**config.mk**
```make
export PLATFORM = asap7
export DESIGN_NAME = hdb3_encoding
export DESIGN_NICKNAME = d
export VERILOG_FILES = /design/src/rtl/hdb3_encoding.sv
export SDC_FILE = /design/constraint.sdc
export NUM_CORES = 1
export LEC_CHECK = 0
export BUFFER_PORTS_ARGS = -buffer_cell BUFx2_ASAP7_75t_R
export CAP_MARGIN = 20
export CORE_MARGIN = 1
export CORE_UTILIZATION = 55
export CORNER = BC
export CTS_BUF_LIST = BUFx2_ASAP7_75t_R BUFx4_ASAP7_75t_R BUFx8_ASAP7_75t_R
export DETAILED_ROUTE_END_ITERATION = 10
export GPL_ROUTABILITY_DRIVEN = 0
export PLACE_DENSITY = 0.72
export SLEW_MARGIN = 20
export SYNTH_ARGS = -nofsm -noshare
export SYNTH_HDL_FRONTEND = slang
export SYNTH_SLANG_ARGS = --single-unit
export TNS_END_PERCENT = 100
```
**constraint.sdc**
```tcl
# times in ps, capacitances in fF
create_clock -name clk -period 140 [get_ports clk]
set_input_delay 14 -clock clk [delete_from_list [all_inputs] [get_ports clk]]
set_output_delay 14 -clock clk [all_outputs]
set_load 1 [all_outputs]
```
**src/rtl/hdb3_encoding.sv**
```systemverilog
// rtl/hdb3_encoding.sv - HDB3 line encoder: NRZ bits in, tagged {pol,sub,mark} symbols out via 4-deep lookahead.
// Optional substitution counters enabled by defining HDB3_ENCODING_STATS_EN.
module hdb3_encoding #(
    parameter int STAT_WIDTH = 16
) (
    input  logic       clk,
    input  logic       rst,
    input  logic       data_in,
    input  logic       data_instruction,
    output logic [2:0] encoding_data,
    output logic       encoding_instruction
`ifdef HDB3_ENCODING_STATS_EN
    ,
    output logic [STAT_WIDTH-1:0] v_count,
    output logic [STAT_WIDTH-1:0] b_count
`endif
);

    localparam logic [1:0] TAG_NONE      = 2'd0;
    localparam logic [1:0] TAG_SUB_FIRST = 2'd1;
    localparam logic [1:0] TAG_SUB_V     = 2'd2;

    logic [3:0] stg_valid;
    logic [3:0] stg_bit;
    logic [1:0] tag0, tag1, tag2, tag3;
    logic [1:0] zero_run;
    logic       last_pol;
    logic       parity;

    logic       sub_hit;
    logic [1:0] in_tag;
    logic [1:0] tag2_fwd;
    logic [2:0] sym;
    logic       pol_next;
    logic       par_next;
    logic       emit_b;
    logic       emit_v;

    if (STAT_WIDTH > 0) begin : g_stat_width_ok
    end

    // Fourth zero in a row: the incoming entry becomes V and the oldest zero of the run,
    // currently in stage 2 and about to move to stage 3, becomes the B/0 slot.
    assign sub_hit  = !data_in && (zero_run == 2'd3);
    assign in_tag   = sub_hit ? TAG_SUB_V : TAG_NONE;
    assign tag2_fwd = sub_hit ? TAG_SUB_FIRST : tag2;

    always_comb begin
        sym      = 3'b000;
        pol_next = last_pol;
        par_next = parity;
        emit_b   = 1'b0;
        emit_v   = 1'b0;
        if (stg_valid[3]) begin
            case (tag3)
                TAG_NONE: begin
                    if (stg_bit[3]) begin
                        pol_next = ~last_pol;
                        sym      = {~last_pol, 2'b01};
                        par_next = ~parity;
                    end
                end
                TAG_SUB_FIRST: begin
                    if (!parity) begin
                        pol_next = ~last_pol;
                        sym      = {~last_pol, 2'b10};
                        emit_b   = 1'b1;
                    end
                end
                TAG_SUB_V: begin
                    sym      = {last_pol, 2'b10};
                    par_next = 1'b0;
                    emit_v   = 1'b1;
                end
                default: begin
                    sym = 3'b000;
                end
            endcase
        end
    end

    always_ff @(posedge clk or negedge rst) begin
        if (!rst) begin
            stg_valid            <= 4'b0000;
            stg_bit              <= 4'b0000;
            tag0                 <= TAG_NONE;
            tag1                 <= TAG_NONE;
            tag2                 <= TAG_NONE;
            tag3                 <= TAG_NONE;
            zero_run             <= 2'd0;
            last_pol             <= 1'b1;
            parity               <= 1'b0;
            encoding_data        <= 3'b000;
            encoding_instruction <= 1'b0;
        end else if (data_instruction) begin
            stg_valid            <= {stg_valid[2:0], 1'b1};
            stg_bit              <= {stg_bit[2:0], data_in};
            tag0                 <= in_tag;
            tag1                 <= tag0;
            tag2                 <= tag1;
            tag3                 <= tag2_fwd;
            zero_run             <= (data_in || sub_hit) ? 2'd0 : zero_run + 2'd1;
            last_pol             <= pol_next;
            parity               <= par_next;
            encoding_data        <= sym;
            encoding_instruction <= stg_valid[3];
        end else begin
            encoding_data        <= 3'b000;
            encoding_instruction <= 1'b0;
        end
    end

`ifdef HDB3_ENCODING_STATS_EN
    always_ff @(posedge clk or negedge rst) begin
        if (!rst) begin
            v_count <= '0;
            b_count <= '0;
        end else if (data_instruction) begin
            if (emit_v && (v_count != {STAT_WIDTH{1'b1}})) begin
                v_count <= v_count + 1'b1;
            end
            if (emit_b && (b_count != {STAT_WIDTH{1'b1}})) begin
                b_count <= b_count + 1'b1;
            end
        end
    end
`else
    logic unused_stats;
    assign unused_stats = emit_b ^ emit_v;
`endif

endmodule
```
==> flow_metrics.tcl, run 1 <==
set metrics [dict create \
    synth_cell_types 22 \
    stdcell_count 152 \
    fin_ws_ps 2.48 \
    comb_power_share_pct 25.6 \
    drive_gt1_share_pct 34.7 \
    drv_slew 0 \
    via_per_inst 5.24 \
    dr.pass1.iters 2 \
    powerDensity_nw_per_um2 28200 \
    grt-ovfl-total 0 \
    worst_setup_path_start_kind "flop" \
    path_cells "INVx2, AND2x2, OA211x2, XNOR2x1" \
    p_sw_mw 0.140 \
    routed_wirelength_um 184 \
    ioPinCount 8 \
    ys_seq_area_share_pct 58.5 \
    syn-cell-area_sq_um 13.0 \
    fp.dieH_um 6.85 \
    grt_max_degree 20 \
    diodes 0 \
    num-nets-final 124 \
    finalCritPeriodShare_pct 98.2 \
    cts_made_buffers 3 \
    skew_ps 2.87 \
    status "complete, no violations" \
    port_buffers 7 \
    syn_area_per_cell_sq_um 0.156 \
    leakage_nw 7.16 \
    worst_pin_slew_ps 61.8 \
    ir_drop_mv 12.5 \
    dp_slack_ps 7.06 \
    dieWidth_um 6.85 \
    cts_sinks 20 \
    synthCells 83 \
    vias 796 \
    core-area_sq_um 22.1 \
    cp.depth 4 \
    grt_pass1_vias 760 \
    crit_slowest_cell "DFFASRHQNx1" \
    period_minus_slack_ps 138 \
    clockBufferDepth 2 \
    worstRegToRegCells 4 \
    clk_latency_ps 34 \
    n_fill_cell 114 \
    p_int_mw 0.309 \
    clkPwrFrac_pct 20.2 \
    cap_violations 0 \
    grt_pass1_wl_um 319 \
    final-hold-violation-count 0 \
    relSlewSlack_pct 80.7 \
    setup_viol 0 \
    synth_seq_cells 20 \
    worstPathArrival_ps 158 \
    drtAntennaViolNets 0 \
    slowest_delay_ps 57 \
    wire_per_inst_um 1.21 \
    whs_ps 1.71 \
    cts_tree "built" \
    utilization_pct 72.2 \
    drt_iter0_markers 6 \
    path_clk_slew_ps 23 \
    grt_usage_pct 5.20 \
    ys.flop_type "DFFASRHQNx1" \
    hold_class "in -> async" \
    endpoint_kind "flop" \
    path_delay_family "flip-flops" \
    rows 17 \
    crit_type "reg -> reg" \
    placedCellCount 143 \
    required_ps 160 \
    synth_warnings 1 \
    pwr-share-seq_pct 54.2 \
    syn_to_final_growth_pct 22.8 \
    h-tree-depth 1 \
    path_buf_inv 1 \
    cts_resized 0 \
    drcViolationCount 0 \
    tns_ps 0 \
    start_util_pct 58.8 \
    netSwitchingFraction_pct 31.1 \
    dieArea_sq_um 47.0 \
    clock-root-buffer "BUFx2" \
    cp_max_fo 6 \
    async_flop_share_pct 100 \
    dpl.hpwl_um 131 \
    timing.fmax_mhz 7270 \
]
worst min-delay path, cell delays in order:
cell	delay, ps
BUFx2	10
BUFx2	11
BUFx2	11
BUFx2	13
kinds of logic after synthesis:
kind of cell | share of synthesized area, %
other | 0.337
xor gates and xnor gates | 1.35
and+or+nand+nor | 15.6
DFF | 58.5
AOI/OAI and AO/OA | 16.6
buffers and inverters | 7.54
final cells by class:
| class | count | area [sq um] | share of cell area [%] |
|---|---|---|---|
| tie cells | 20 | 0.875 | 5.49 |
| inverters | 16 | 0.758 | 4.76 |
| repair buffers | 15 | 1.14 | 7.14 |
| clock buffers | 3 | 0.219 | 1.37 |
| multi-input cells | 44 | 4.36 | 27.4 |
| well taps | 34 | 0.991 | 6.23 |
| flip-flops and latches | 20 | 7.58 | 47.6 |
cells in the mapped netlist (all sizes together) (2+ instances only):
cell,number,area share (%)
AND2,8,5.8
OA21,9,7.1
OA211,2,1.8
BUF,2,1.7
INV,16,5.8
AOI21,3,2.7
AND3,2,1.3
AO21,6,4.2
DFFASRHQN,20,58
NAND2,8,5.4
state kept, by name (all words and copies together), names as in the netlist:
register and flops:
parity 1, tag1 1, last_pol 1, tag2 1, stg_bit 4, encoding_data 3, zero_run 2, tag3 2
encoding_instruction 1, stg_valid 4
power by group through the flow:
stage,clock network [mW],logic (mW),registers [mW]
floorplan,0,0.0916,0.245
global placement,0,0.108,0.248
detailed placement,0,0.110,0.249
CTS,0.0919,0.113,0.243
global route,0.0964,0.120,0.245
finish,0.0907,0.115,0.243
per-layer routing:
metal / routed length, um / GRT usage (%) / vias to the layer above
M1: - / - / 312
M2: 69 / 10.5 / 441
M3: 100 / 10.7 / 38
M4: 10 / 1.63 / 5
M5: 4 / 2.54 / 0
M6: 0 / 0 / 0
M7: 0 / 0 / -
cells in the final DEF (no fill, tap or decap):
cell	netlist	final
DFFASRHQNx1	20	20
AOI21x1	3	3
NOR2x1	1	1
AO21x2	1	1
INVx2	2	2
AO32x1	1	1
NAND2x1	8	8
AO21x1	5	5
AND2x2	7	7
AND3x1	2	2
AND5x1	1	1
AND4x1	1	1
INVx3	1	1
INVx1	13	13
OR3x1	1	1
OA211x2	2	2
TIEHIx1	1	20
AND2x4	1	1
BUFx3	0	3
BUFx2	1	15
XNOR2x1	1	1
OA21x2	9	9
path summary, 6_finish.rpt:
path / endpoint / from / slack [ps]
max in group asynchronous: stg_valid[1]$_DFFE_PN0P_ / rst / 91
worst max-delay path: last_pol$_DFFE_PN1P_ / tag3[0]$_DFFE_PN0P_ / 2
min in group clk: stg_bit[0]$_DFFE_PN0P_ / data_in / 4
worst max register to register: last_pol$_DFFE_PN1P_ / tag3[0]$_DFFE_PN0P_ / 2
worst min-delay path: last_pol$_DFFE_PN1P_ / rst / 2
worst min register to register: stg_bit[2]$_DFFE_PN0P_ / stg_bit[2]$_DFFE_PN0P_ / 39
repair_timing:
item / 4_1_cts / 5_1_grt
setup buffers: 0 / 1
endpoints found under the setup margin: 0 / 1
hold endpoints to repair: 22 / 0
hold buffers: 5 / 0
stage by stage:
| stage | power (mW) | instance area, sq um |
|---|---|---|
| 6_report | 0.448 | 15.9 |
| 5_1_grt | 0.462 | 15.9 |
| 4_1_cts | 0.448 | 15.8 |
| 3_5_place_dp | 0.359 | 15.3 |
| 3_3_place_gp | 0.356 | 15.3 |
| 2_1_floorplan | 0.337 | 13.8 |
Note: power is estimated with default switching activity, not from simulation.
==> inputs of run 2 (changes only) <==
- CORE_UTILIZATION: 55 -> 53
- PLACE_DENSITY: 0.72 -> 0.7
- RECOVER_POWER: not set -> 100
- clock period: 140 -> 160 ps (I/O delays scaled with it)
==> run 2 against run 1 <==
Compared with the run above:
- worst setup slack gained 15 ps
- critical path depth is the same
- first-iteration DRC count grew 50%
- via count shrank 1.1%
- flip-flop and latch count is the same
- global-route usage shrank 0.18 points
- highest routed layer unchanged
- sequential share of layout area grew 0.80 points
- clock skew shrank 0.63 ps
- clock-buffer cell count is the same
- critical path type unchanged
- fmax shrank 3.6%
==> flow_metrics.tcl, run 2 (synthesis results as in run 1) <==
set metrics [dict create \
    ioPinCount 8 \
    relSlewSlack_pct 80.6 \
    drcViolationCount 0 \
    drt_iter0_markers 9 \
    syn_to_final_growth_pct 20.8 \
    drtAntennaViolNets 0 \
    hold_class "in -> reg" \
    dieArea_sq_um 48.2 \
    p_sw_mw 0.120 \
    m3_length_um 103 \
    total_power_mw 0.388 \
    grt_usage_pct 5.01 \
    vias 787 \
    h-tree-depth 1 \
    grt_pass1_wl_um 314 \
    drv_slew 0 \
    num-nets-final 121 \
    routed_wirelength_um 179 \
    path_buf_inv 1 \
    worstPathArrival_ps 163 \
    grt_pass1_vias 754 \
    grt_max_degree 21 \
    dr.pass1.iters 2 \
    wire_per_inst_um 1.19 \
    leakage_nw 6.83 \
    setup_viol 0 \
    rows 18 \
    final_cell_mix "20 x DFFASRHQNx1, 20 x TIEHIx1, 14 x INVx1, 14 x BUFx2, 9 x OA21x2" \
    dpl.hpwl_um 133 \
    clock-root-buffer "BUFx2" \
    required_ps 180 \
    p_int_mw 0.267 \
    path_clk_slew_ps 23 \
    rsz0062_at_grt "false" \
    endpoint_kind "flop" \
    via_per_inst 5.21 \
    path_delay_family "flip-flops" \
    worst_setup_path_start_kind "flop" \
    port_buffers 7 \
    reg_top3 "stg_bit x4, stg_valid x4, encoding_data x3" \
    tns_ps 0 \
    crit_type "reg -> reg" \
    dieWidth_um 6.95 \
    postCtsSetupBuffers 0 \
    cts_made_buffers 3 \
    drive_gt1_share_pct 32.2 \
    period_minus_slack_ps 143 \
    worst_pin_slew_ps 62.1 \
    fin_ws_ps 17.3 \
    cts_tree "built" \
    cts_sinks 20 \
    powerDensity_nw_per_um2 24800 \
    placedCellCount 144 \
    finalCritPeriodShare_pct 89.2 \
    timing.fmax_mhz 7010 \
    ir_drop_mv 8.94 \
    crit_slowest_cell "DFFASRHQNx1" \
    wl_m2_um 60 \
    stdcell_count 151 \
    slowest_delay_ps 62 \
    clockBufferDepth 2 \
    grt-ovfl-total 0 \
    cap_violations 0 \
    clk_latency_ps 33 \
    status "complete, no violations" \
    pwr-share-seq_pct 54.8 \
    start_util_pct 54.3 \
    clkPwrFrac_pct 20.2 \
    path_cells "INVx2, AND2x2, OA211x2, XNOR2x1" \
    comb_power_share_pct 25.0 \
    core-area_sq_um 23.9 \
    final-hold-violation-count 0 \
    fp.dieH_um 6.95 \
    dp_slack_ps 21.7 \
    netSwitchingFraction_pct 31.1 \
    diodes 0 \
    cp_max_fo 7 \
    skew_ps 2.25 \
    route.m4.wl_um 11 \
]
-- run 2: final timing paths --
check / from / endpoint / slack, ps / cells past startpoint
setup / recovery: tag3[0]$_DFFE_PN0P_ / last_pol$_DFFE_PN1P_ / 17 / 4
hold / removal: data_in / stg_bit[0]$_DFFE_PN0P_ / 7 / 3
setup reg to reg: tag3[0]$_DFFE_PN0P_ / last_pol$_DFFE_PN1P_ / 17 / 4
hold reg to reg: stg_bit[2]$_DFFE_PN0P_ / stg_bit[2]$_DFFE_PN0P_ / 39 / 1
max in group asynchronous: rst / encoding_instruction$_DFF_PN0_ / 108 / 4
min in group asynchronous: rst / stg_bit[3]$_DFFE_PN0P_ / 11 / 3
-- run 2: worst reg2reg max path: stages, from the launching register on --
cell,delay [ps]
DFFASRHQNx1,62
INVx2,13
AND2x2,18
OA211x2,22
XNOR2x1,16
-- run 2: repair_timing --
| action | in CTS | in global routing |
|---|---|---|
| endpoints found under the hold margin | 21 | 0 |
| hold buffers | 4 | 0 |
| resized for setup | 0 | 0 |
-- run 2: layout make-up --
cell class	instances	area (sq um)
clock buffers	3	0.219
fillers	126	8.22
inverters	16	0.744
multi-input cells	44	4.30
flip-flops and latches	20	7.58
well taps	36	1.05
tie cells	20	0.875
repair buffers	12	0.889
-- run 2: through the flow --
stage / utilization [%] / cell area [sq um] / hold WS [ps]
final: 65.6 / 15.7 / 7.28
after global placement: 63.7 / 15.2 / 25.7
after detailed placement: 63.7 / 15.2 / 25.8
after global routing: 65.6 / 15.7 / 6.22
after floorplan: - / 13.8 / -9.79
after CTS: 65.9 / 15.7 / 6.70
-- run 2: power by group through the flow --
| stage | clock (mW) | sequential, mW | combinational (mW) |
|---|---|---|---|
| after floorplan | 0 | 0.214 | 0.0801 |
| after global routing | 0.0847 | 0.215 | 0.101 |
| after CTS | 0.0800 | 0.213 | 0.0974 |
| final | 0.0784 | 0.213 | 0.0967 |
| after detailed placement | 0 | 0.218 | 0.0950 |
| after global placement | 0 | 0.217 | 0.0931 |
-- run 2: layer usage --
| layer | vias up | GRT usage (%) | share of wire (%) |
|---|---|---|---|
| M7 | - | 0 | 0 |
| M6 | 0 | 0 | 0 |
| M5 | 0 | 2.00 | 2.2 |
| M4 | 6 | 1.79 | 6.1 |
| M3 | 35 | 11.6 | 58 |
| M2 | 440 | 9.01 | 34 |
| M1 | 306 | - | - |
==> inputs of run 3 (changes only) <==
- BUFFER_PORTS_ARGS: -buffer_cell BUFx2_ASAP7_75t_R -> not set
- DONT_BUFFER_PORTS: not set -> 1
- PLACE_DENSITY: 0.7 -> 0.67
==> run 3 against run 2 <==
Compared with the run above:
- clock power grew 43%
- utilization shrank 0.55 points
- final area shrank 0.84%
- clock skew is essentially flat
- non-clock buffer count shrank 4
- power grew 7.0%
- sequential share of layout area grew 0.41 points
- largest power group unchanged
- first-iteration DRC count grew 140%
- highest routed layer unchanged
- critical endpoint unchanged
- register-to-register slack gained 2 ps
- via count shrank 4.4%
- final cell count shrank 2.0%
- fmax grew 1.6%
==> flow_metrics.tcl, run 3 (synthesis results as in run 1) <==
set metrics [dict create \
    status "complete, no violations" \
    drtAntennaViolNets 0 \
    min_to "zero_run[1]$_DFFE_PN0P_" \
    tns_ps 0 \
    syn_to_final_growth_pct 19.8 \
    vias 752 \
    final-hold-violation-count 0 \
    rsz0062_at_grt "false" \
    finalCritPeriodShare_pct 87.8 \
    wire_per_inst_um 1.18 \
    dpl.hpwl_um 117 \
    r2r_end "last_pol$_DFFE_PN1P_" \
    hold_depth 3 \
    slowest_delay_ps 62 \
    drv_slew 0 \
    critPathLaunch "tag3[0]$_DFFE_PN0P_" \
    n_fill_cell 129 \
    path_cells "INVx2, AND2x2, OA211x2, XNOR2x1" \
    num-nets-final 117 \
    powerDensity_nw_per_um2 26700 \
    clock-root-buffer "BUFx2" \
    cts_sinks 20 \
    worst_pin_slew_ps 60.6 \
    postCtsSetupBuffers 0 \
    port_buffers 0 \
    placedCellCount 136 \
    grt_pass1_wl_um 304 \
    hold_buffers 8 \
    min_from "data_in" \
    cts_tree "built" \
    r2r_slack_ps 20 \
    cap_violations 0 \
    worstPathArrival_ps 164 \
    reg_top3 "stg_bit x4, stg_valid x4, encoding_data x3" \
    h-tree-depth 1 \
    period_minus_slack_ps 140 \
    cts_resized 0 \
    clockBufferDepth 2 \
    regArea_sq_um 7.58 \
    cp_max_fo 7 \
    diodes 0 \
    drt_iter0_markers 22 \
    endpoint_kind "flop" \
    clk_latency_ps 34 \
    final_cell_mix "20 x DFFASRHQNx1, 20 x TIEHIx1, 14 x INVx1" \
    fp.dieH_um 6.95 \
    grt_max_degree 20 \
    via_per_inst 5.08 \
    timing.fmax_mhz 7120 \
    stdcell_count 148 \
    grt_usage_pct 4.91 \
    hold_class "in -> reg" \
    ir_drop_mv 10.2 \
    rows 18 \
    grt_pass1_vias 700 \
    utilization_pct 65.0 \
    multi_input_area_sq_um 4.30 \
    path_clk_slew_ps 25 \
    leakage_nw 6.75 \
    dieWidth_um 6.95 \
    dr.pass1.iters 2 \
    drive_gt1_share_pct 30.4 \
    worstRegToRegCells 4 \
    grt-ovfl-total 0 \
    ioPinCount 8 \
    cts_made_buffers 3 \
    crit_slowest_cell "DFFASRHQNx1" \
    skew_ps 2.28 \
    core-area_sq_um 23.9 \
    start_util_pct 54.3 \
    crit_type "reg -> reg" \
    rr_startpoint "tag3[0]$_DFFE_PN0P_" \
    required_ps 183 \
    routed_wirelength_um 174 \
    setup_viol 0 \
    relSlewSlack_pct 81.1 \
    worst_setup_path_start_kind "flop" \
    drcViolationCount 0 \
    dieArea_sq_um 48.2 \
]
-- run 3: layer usage --
metal,wire length (um),track usage (%),up-vias
M6,0,0,0
M5,5,2.26,0
M4,9,1.70,8
M7,0,0,-
M2,68,10.1,423
M3,90,10.1,23
M1,-,-,298
-- run 3: how the worst max path moves through the flow --
stage | to
after detailed placement | last_pol$_DFFE_PN1P_
after global routing | last_pol$_DFFE_PN1P_
after global placement | last_pol$_DFFE_PN1P_
after floorplan | last_pol$_DFFE_PN1P_
after CTS | last_pol$_DFFE_PN1P_
final | last_pol$_DFFE_PN1P_
-- run 3: power by group --
part / switching (mW) / internal (mW) / total (mW) / leakage, nW
combinational: 0.0419 / 0.0491 / 0.0910 / 4.09
clock: 0.0581 / 0.0536 / 0.112 / 0.283
sequential: 0.0235 / 0.189 / 0.212 / 2.38
total: 0.124 / 0.291 / 0.415 / 6.75
-- run 3: through the flow --
step | power [mW] | area, sq um | hold WS (ps) | setup slack (ps)
2_1_floorplan | 0.295 | 13.8 | -9.79 | 25.8
3_3_place_gp | 0.296 | 14.6 | -4.56 | 23.2
3_5_place_dp | 0.297 | 14.6 | -5.42 | 22.0
4_1_cts | 0.416 | 15.6 | 1.74 | 20.0
5_1_grt | 0.426 | 15.5 | 1.51 | 15.7
6_report | 0.415 | 15.5 | 2.05 | 19.6
-- run 3: layout make-up --
type	count	share of cell area (%)
sequential	20	48.8
multi-input combinational	44	27.7
tap	36	6.76
tie	20	5.63
inverter	16	4.79
timing repair buffer	8	3.76
clock buffer	4	2.54
-- run 3: critical path, delay by kind of cell (launching register included) --
family          cells  cell delay, ps
flops               1              62
compound gates      1              21
simple gates        1              17
xor+xnor            1              15
buf+inv             1              13
